$ cat src/rtl/hazard_pkg.sv
// Shared hazard-control types: FSM state encoding and the hard-wired zero register.
// The forwarding logic imports the same package so both sides agree on x0 handling.
package hazard_pkg;

  typedef enum logic [1:0] {
    HZ_IDLE = 2'd0,
    HZ_WAIT = 2'd1,
    HZ_ERR  = 2'd2
  } hz_state_t;

  localparam logic [4:0] REG_X0 = 5'd0;

endpackage

$ cat src/rtl/hazard_stall_ctrl_sat_counter.sv
// Saturating up-counter used for the stall/flush performance counters.
// Sticks at all-ones instead of wrapping so long runs never read as small numbers.
module sat_counter #(
  parameter int W = 32
) (
  input  logic         clk,
  input  logic         rst,
  input  logic         inc,
  output logic [W-1:0] q
);

  // Count qualifying cycles, holding at the maximum value once reached
  always_ff @(posedge clk or posedge rst) begin
    if (rst) begin
      q <= '0;
    end else if (inc && (q != {W{1'b1}})) begin
      q <= q + 1'b1;
    end
  end

endmodule

$ cat src/rtl/hazard_stall_ctrl.sv
// Hazard stall/flush controller: resolves load-use, taken-branch and data-memory
// wait hazards that forwarding cannot cover, and drives the pipeline register
// enables/clears. A memory wait freezes the whole front of the pipe, so a branch
// resolved in E during the wait is simply held and applied on the release cycle.
module hazard_stall_ctrl
  import hazard_pkg::*;
#(
  parameter int TIMEOUT = 255,
  parameter int CNT_W   = 32
) (
  input  logic             clk,
  input  logic             rst,
  input  logic [4:0]       Rs1_D,
  input  logic [4:0]       Rs2_D,
  input  logic [4:0]       RdE,
  input  logic             RegWriteE,
  input  logic             MemReadE,
  input  logic             PCSrcE,
  input  logic             MemReqM,
  input  logic             MemReadyM,
  output logic             StallF,
  output logic             StallD,
  output logic             StallE,
  output logic             StallM,
  output logic             FlushD,
  output logic             FlushE,
  output logic             FlushW,
  output logic             mem_err,
  output logic [CNT_W-1:0] stall_cnt,
  output logic [CNT_W-1:0] flush_cnt
);

  localparam int WCW = $clog2(TIMEOUT + 1);
  localparam logic [WCW-1:0] WAIT_LAST = WCW'(TIMEOUT - 1);

  hz_state_t      state;
  hz_state_t      state_nxt;
  logic [WCW-1:0] wait_cnt;
  logic [WCW-1:0] wait_cnt_nxt;
  logic           mem_err_nxt;
  logic           lw_stall;
  logic           mem_stall;

  // Raw hazard terms; mem_stall is combinational so a miss stalls in the same cycle
  always_comb begin
    lw_stall  = MemReadE && RegWriteE && (RdE != REG_X0) &&
                ((RdE == Rs1_D) || (RdE == Rs2_D));
    mem_stall = ((state == HZ_IDLE) && MemReqM && !MemReadyM) ||
                ((state == HZ_WAIT) && !MemReadyM) ||
                (state == HZ_ERR);
  end

  // Memory-wait FSM next state, wait counter and sticky timeout flag
  always_comb begin
    state_nxt    = state;
    wait_cnt_nxt = wait_cnt;
    mem_err_nxt  = mem_err;
    case (state)
      HZ_IDLE: begin
        wait_cnt_nxt = '0;
        if (MemReqM && !MemReadyM) begin
          state_nxt = HZ_WAIT;
        end
      end
      HZ_WAIT: begin
        if (MemReadyM) begin
          state_nxt    = HZ_IDLE;
          wait_cnt_nxt = '0;
        end else if (wait_cnt == WAIT_LAST) begin
          state_nxt    = HZ_ERR;
          wait_cnt_nxt = '0;
          mem_err_nxt  = 1'b1;
        end else begin
          wait_cnt_nxt = wait_cnt + 1'b1;
        end
      end
      HZ_ERR: begin
        wait_cnt_nxt = '0;
      end
      default: begin
        state_nxt    = HZ_IDLE;
        wait_cnt_nxt = '0;
      end
    endcase
  end

  // State, wait counter and error flag registers
  always_ff @(posedge clk or posedge rst) begin
    if (rst) begin
      state    <= HZ_IDLE;
      wait_cnt <= '0;
      mem_err  <= 1'b0;
    end else begin
      state    <= state_nxt;
      wait_cnt <= wait_cnt_nxt;
      mem_err  <= mem_err_nxt;
    end
  end

  // Priority encoder: reset bubbles everything, then memory wait, branch, load-use
  always_comb begin
    StallF = 1'b0;
    StallD = 1'b0;
    StallE = 1'b0;
    StallM = 1'b0;
    FlushD = 1'b0;
    FlushE = 1'b0;
    FlushW = 1'b0;
    if (rst) begin
      FlushD = 1'b1;
      FlushE = 1'b1;
      FlushW = 1'b1;
    end else if (mem_stall) begin
      StallF = 1'b1;
      StallD = 1'b1;
      StallE = 1'b1;
      StallM = 1'b1;
      FlushW = 1'b1;
    end else if (PCSrcE) begin
      FlushD = 1'b1;
      FlushE = 1'b1;
    end else if (lw_stall) begin
      StallF = 1'b1;
      StallD = 1'b1;
      FlushE = 1'b1;
    end
  end

  sat_counter #(.W(CNT_W)) u_stall_cnt (
    .clk (clk),
    .rst (rst),
    .inc (StallF),
    .q   (stall_cnt)
  );

  sat_counter #(.W(CNT_W)) u_flush_cnt (
    .clk (clk),
    .rst (rst),
    .inc (FlushD),
    .q   (flush_cnt)
  );

endmodule
$ cat config.mk
export PLATFORM = ihp-sg13g2
export DESIGN_NAME = hazard_stall_ctrl
export DESIGN_NICKNAME = d
export VERILOG_FILES = /design/src/rtl/hazard_pkg.sv /design/src/rtl/hazard_stall_ctrl_sat_counter.sv /design/src/rtl/hazard_stall_ctrl.sv
export SDC_FILE = /design/constraint.sdc
export NUM_CORES = 1
export LEC_CHECK = 0
export BUFFER_PORTS_ARGS = -buffer_cell sg13g2_buf_2
export CORE_UTILIZATION = 35
export DETAILED_ROUTE_END_ITERATION = 12
export GPL_ROUTABILITY_DRIVEN = 0
export SLEW_MARGIN = 30
export SYNTH_ARGS = -nofsm -noshare
export SYNTH_HDL_FRONTEND = slang
export SYNTH_SLANG_ARGS = --single-unit
$ cat constraint.sdc
create_clock -name clk -period 3 [get_ports clk]
set_clock_uncertainty 0.05 [all_clocks]
set_input_delay 0.6 -clock clk [delete_from_list [all_inputs] [get_ports clk]]
set_output_delay 0.6 -clock clk [all_outputs]
set_load 0.02 [all_outputs]
==> flow_metrics.tcl, run 1 <==
set metrics [dict create \
    outcome "finished, violations left" \
    violations "max-fanout violations" \
    cts_buffer_depth 2 \
    die_area_um2 30200 \
    start_util 0.359 \
    metal2_length_um 7110 \
    grt_overflow 0 \
    htreeDepth 4 \
    critPathMaxFanout 7 \
    ctsHoldBuffers 0 \
    routed_wl_um 12700 \
    internal-power_mw 1.99 \
    hold_viol_final 0 \
    vias 2894 \
    cts_setup_buffers 0 \
    drt_iter0_drc 116 \
    setup-violations-final 0 \
    synthTopCellsByArea "dfrbpq_1, xnor2_1, nand3_1, xor2_1, nand2_1" \
    placementRows 36 \
    fmax_mhz 433 \
    worstHoldStart "u_flush_cnt.q[6]$_DFFE_PP0P_" \
    end_kind "primary output" \
    hold_path_depth 1 \
    metal3_length_um 5490 \
    dr.pass1.iters 4 \
    pwr-share-seq 0.618 \
    fin_area_um2 8040 \
    place_area_um2 7620 \
    cts_num_sinks 75 \
    min_period_ns 2.31 \
    finalPower_mw 2.47 \
    multiInputGateArea_um2 2880 \
    grt_pass1_vias 3086 \
    power.density_nw_per_um2 307 \
    switching_power_mw 0.474 \
    cts_resized 0 \
    setup.worst_path.start "MemReadyM" \
    crit_required_ns 2.35 \
    rsz0062_at_grt "false" \
    r2r-start "state[0]$_DFFE_PP0P_" \
    synth.top_cell.area_share 0.545 \
    switching_share 0.192 \
    yosys_register_bits 75 \
    dieWidth_um 174 \
    synth_cell_types 30 \
    dp_hpwl_um 10000 \
    synthCells 365 \
    syn-num-nets 387 \
    ios 94 \
    reg2regPathDepth 8 \
    fin_nets 504 \
    drive_above_1_share 0.243 \
    numCtsBuffers 17 \
    wl_per_cell_um 26.2 \
    fin_tns_setup_ns 0 \
    final_common_cell "buf_2" \
    syn_area_um2 6740 \
    grt_max_degree 17 \
    power.leakage_nw 714 \
    synthFlopType "dfrbpq_1" \
    layout_common_cells "buf_2, dfrbpq_1, xnor2_1" \
    grt_usage 0.0587 \
    maxCapViolations 0 \
    synth-warning-count 1 \
    clock_power_share 0.275 \
    fanout_violations 1 \
    ys_seq_area_frac 0.545 \
    viasPerCell 5.97 \
    grt_pass1_wl_um 20400 \
    clkTransAtPathRegs_ns 0.03 \
    syn2layout_area_growth_pct 19.2 \
    register_area_um2 3670 \
    cts_tree "built" \
    antenna_left 0 \
    period_share 0.770 \
    taps 0 \
    core_area_um2 18800 \
    clock_latency_ns 0.33 \
    avgSynthCellArea_um2 18.5 \
    io_buffers 93 \
    final_max_slew_viol_count 0 \
    fillers 1140 \
    p_comb_frac 0.107 \
    root_buffer "buf_4" \
    tightest_slew_ns 0.440 \
    start_kind "input port" \
    crit_type "input port to primary output" \
    diodes 0 \
    ir_worst_vdd_v 0.00246 \
    die_y_um 174 \
    antenna_found_initial 0 \
    slew_headroom 0.824 \
    hp-class "flip-flop to flip-flop" \
    yosysTopAreaCell "dfrbpq_1" \
    cp_data_arrival_time_ns 1.66 \
    wl_metal4_um 97 \
    drc 0 \
]
metal layers:
layer   part of all wire  global-route usage  vias up
Metal1                 -                   -     1545
Metal2              0.56               0.150     1321
Metal3              0.43              0.0912       28
Metal4            0.0076                   0        0
Metal5                 0                   0        -
cells by family (layout without fill, tap and decap cells):
logic type | count (synthesis) | in the layout | synth area share
AND/OR/NAND/NOR | 164 | 164 | 0.233
flip-flops | 75 | 75 | 0.545
XOR/XNOR | 68 | 68 | 0.146
buffers and inverters | 30 | 150 | 0.0274
AO/OA/AOI/OAI | 21 | 21 | 0.0296
multiplexers | 7 | 7 | 0.0188
worst max-delay path, stage by stage:
cell and delay [ns]:
buf_2 0.06, nor2_2 0.09, a221oi_1 0.16, or3_1 0.18
o21ai_1 0.36, buf_2 0.21
power groups by stage:
stage	combinational, mW	clock, mW	sequential, mW
2_1_floorplan	0.111	0	1.58
3_3_place_gp	0.264	0	1.54
3_5_place_dp	0.268	0	1.54
4_1_cts	0.269	0.700	1.53
5_1_grt	0.288	0.741	1.54
6_report	0.263	0.678	1.52
final timing paths:
path / to / slack, ns
setup / recovery: StallD / 0.69
setup reg to reg: u_stall_cnt.q[20]$_DFFE_PP0P_ / 1.09
min in group asynchronous: u_stall_cnt.q[22]$_DFFE_PP0P_ / 0.60
hold reg to reg: u_flush_cnt.q[6]$_DFFE_PP0P_ / 0.24
max in group asynchronous: u_stall_cnt.q[14]$_DFFE_PP0P_ / 1.35
hold / removal: u_flush_cnt.q[6]$_DFFE_PP0P_ / 0.24
registers in the layout, summed over array words and instances, names as in the netlist:
register and count:
state 2, wait_cnt 8, u_flush_cnt.q 32, mem_err 1
u_stall_cnt.q 32
per-stage QoR:
step	setup slack, ns	cells	hold WS (ns)	util
global route	0.571	485	0.255	0.427
finish	0.689	485	0.235	0.427
detailed placement	0.660	463	0.231	0.405
global placement	0.723	463	0.230	0.405
floorplan	0.232	365	0.248	-
CTS	0.685	485	0.241	0.427
final cells by class:
type                    instances  area share
inverters                      19      0.0129
repair buffers                109       0.119
clock buffers                  17      0.0487
multi-input cells             260       0.359
clock inverters                 5     0.00338
flip-flops and latches         75       0.457
synth_stat cells (2+ instances only):
master / count
dfrbpq_1: 75
nor3_1: 12
nand2b_1: 4
nand4_1: 18
or2_1: 5
a22oi_1: 2
nor3_2: 2
buf_1: 10
xor2_1: 20
nor4_2: 3
and3_1: 2
nand3_1: 32
and2_1: 14
o21ai_1: 11
nand2_1: 28
and4_1: 11
xnor2_1: 48
inv_1: 19
a21oi_1: 7
mux2_1: 7
nor4_1: 2
nor2_1: 25
Power figures use the tool's default switching activity.
==> inputs of run 2 (changes only) <==
- clock period: 3 -> 2.3 ns (I/O delays scaled with it)
==> flow_metrics.tcl, run 2 (synthesis results as in run 1) <==
set metrics [dict create \
    fmax_mhz 530 \
    vias 2838 \
    layout_common_cells "buf_2, dfrbpq_1, xnor2_1" \
    placementRows 36 \
    violations "max-fanout violations" \
    outcome "finished, violations left" \
    grt_pass1_wl_um 19900 \
    start_kind "flip-flop" \
    fin_util 0.429 \
    clock_latency_ns 0.34 \
    start_util 0.359 \
    min_period_ns 1.89 \
    io_buffers 93 \
    maxCapViolations 0 \
    ir_worst_vdd_v 0.00483 \
    die_area_um2 30200 \
    dr.pass1.iters 4 \
    cts_tree "built" \
    fin_nets 507 \
    setup.worst_path.start "state[0]$_DFFE_PP0P_" \
    hp-class "flip-flop to flip-flop" \
    diodes 0 \
    wl_per_cell_um 25.6 \
    holdWs_ns 0.237 \
    antenna_left 0 \
    fanout_violations 1 \
    place_area_um2 7650 \
    end_kind "primary output" \
    core_area_um2 18800 \
    r2r-start "u_stall_cnt.q[22]$_DFFE_PP0P_" \
    fin_area_um2 8070 \
    antenna_found_initial 0 \
    drt_iter0_drc 116 \
    cts_setup_buffers 0 \
    ios 94 \
    grt_overflow 0 \
    cts_resized 0 \
    die_y_um 174 \
    final_common_cell "buf_2" \
    reg_top3 "u_flush_cnt.q x32, u_stall_cnt.q x32, wait_cnt x8" \
    cp_data_arrival_time_ns 1.38 \
    power.leakage_nw 709 \
    reg2regPathDepth 6 \
    period_share 0.820 \
    crit_required_ns 1.79 \
    finalPower_mw 3.21 \
    clkTransAtPathRegs_ns 0.03 \
    viasPerCell 5.82 \
    crit_path_end "FlushE" \
    root_buffer "buf_4" \
    cts_buffer_depth 2 \
    tightest_slew_ns 0.395 \
    syn2layout_area_growth_pct 19.6 \
    taps 0 \
    ctsHoldBuffers 0 \
    fin_cells 488 \
    cts_num_sinks 75 \
    grt_pass1_vias 3109 \
    grt_usage 0.0571 \
    dieWidth_um 174 \
    rsz0062_at_grt "false" \
    dp_cells 466 \
    post-place-ws_ns 0.290 \
    r2r-end "u_stall_cnt.q[14]$_DFFE_PP0P_" \
    drive_above_1_share 0.244 \
    critPathMaxFanout 6 \
    numCtsBuffers 17 \
    drc 0 \
    post-route-worst-setup-slack_ns 0.413 \
    power.density_nw_per_um2 398 \
    crit_type "flip-flop to primary output" \
    htreeDepth 4 \
    slew_headroom 0.842 \
    rrSetupSlack_ns 0.57 \
    dp_hpwl_um 10000 \
    hold_viol_final 0 \
    grt_max_degree 17 \
    final_max_slew_viol_count 0 \
    setup-violations-final 0 \
    routed_wl_um 12500 \
    fin_tns_setup_ns 0 \
]
-- run 2: layer usage --
metal	wire length, um	part of all wire	up-vias	GRT usage
Metal4	122	0.0098	0	0
Metal2	6820	0.54	1257	0.144
Metal5	0	0	-	0
Metal3	5570	0.45	29	0.0905
Metal1	-	-	1552	-
-- run 2: worst min path at each step --
stage / startpoint / endpoint / cells past startpoint
CTS: mem_err$_DFFE_PP0P_ / mem_err$_DFFE_PP0P_ / 1
global route: u_flush_cnt.q[6]$_DFFE_PP0P_ / u_flush_cnt.q[6]$_DFFE_PP0P_ / 1
detailed placement: u_flush_cnt.q[31]$_DFFE_PP0P_ / u_flush_cnt.q[31]$_DFFE_PP0P_ / 2
global placement: u_flush_cnt.q[6]$_DFFE_PP0P_ / u_flush_cnt.q[6]$_DFFE_PP0P_ / 1
finish: mem_err$_DFFE_PP0P_ / mem_err$_DFFE_PP0P_ / 1
floorplan: wait_cnt[0]$_DFF_PP0_ / wait_cnt[0]$_DFF_PP0_ / 1
-- run 2: power breakdown --
group	internal (mW)	switching, mW
clock	0.530	0.341
combinational	0.151	0.194
sequential	1.92	0.0741
total	2.60	0.609
-- run 2: worst max-delay path, cell delays in order (launching register included) --
cell	delay, ns
dfrbpq_1	0.21
or2_1	0.14
a221oi_1	0.17
buf_1	0.14
or2_1	0.16
or2_1	0.11
buf_2	0.10
-- run 2: final cells by class --
| class | instances | area, um^2 |
|---|---|---|
| Inverter | 19 | 105 |
| Multi-Input combinational cell | 260 | 2880 |
| Timing Repair Buffer | 112 | 982 |
| Clock buffer | 17 | 392 |
| Fill cell | 1165 | 10700 |
| Sequential cell | 75 | 3670 |
| Clock inverter | 5 | 27.2 |
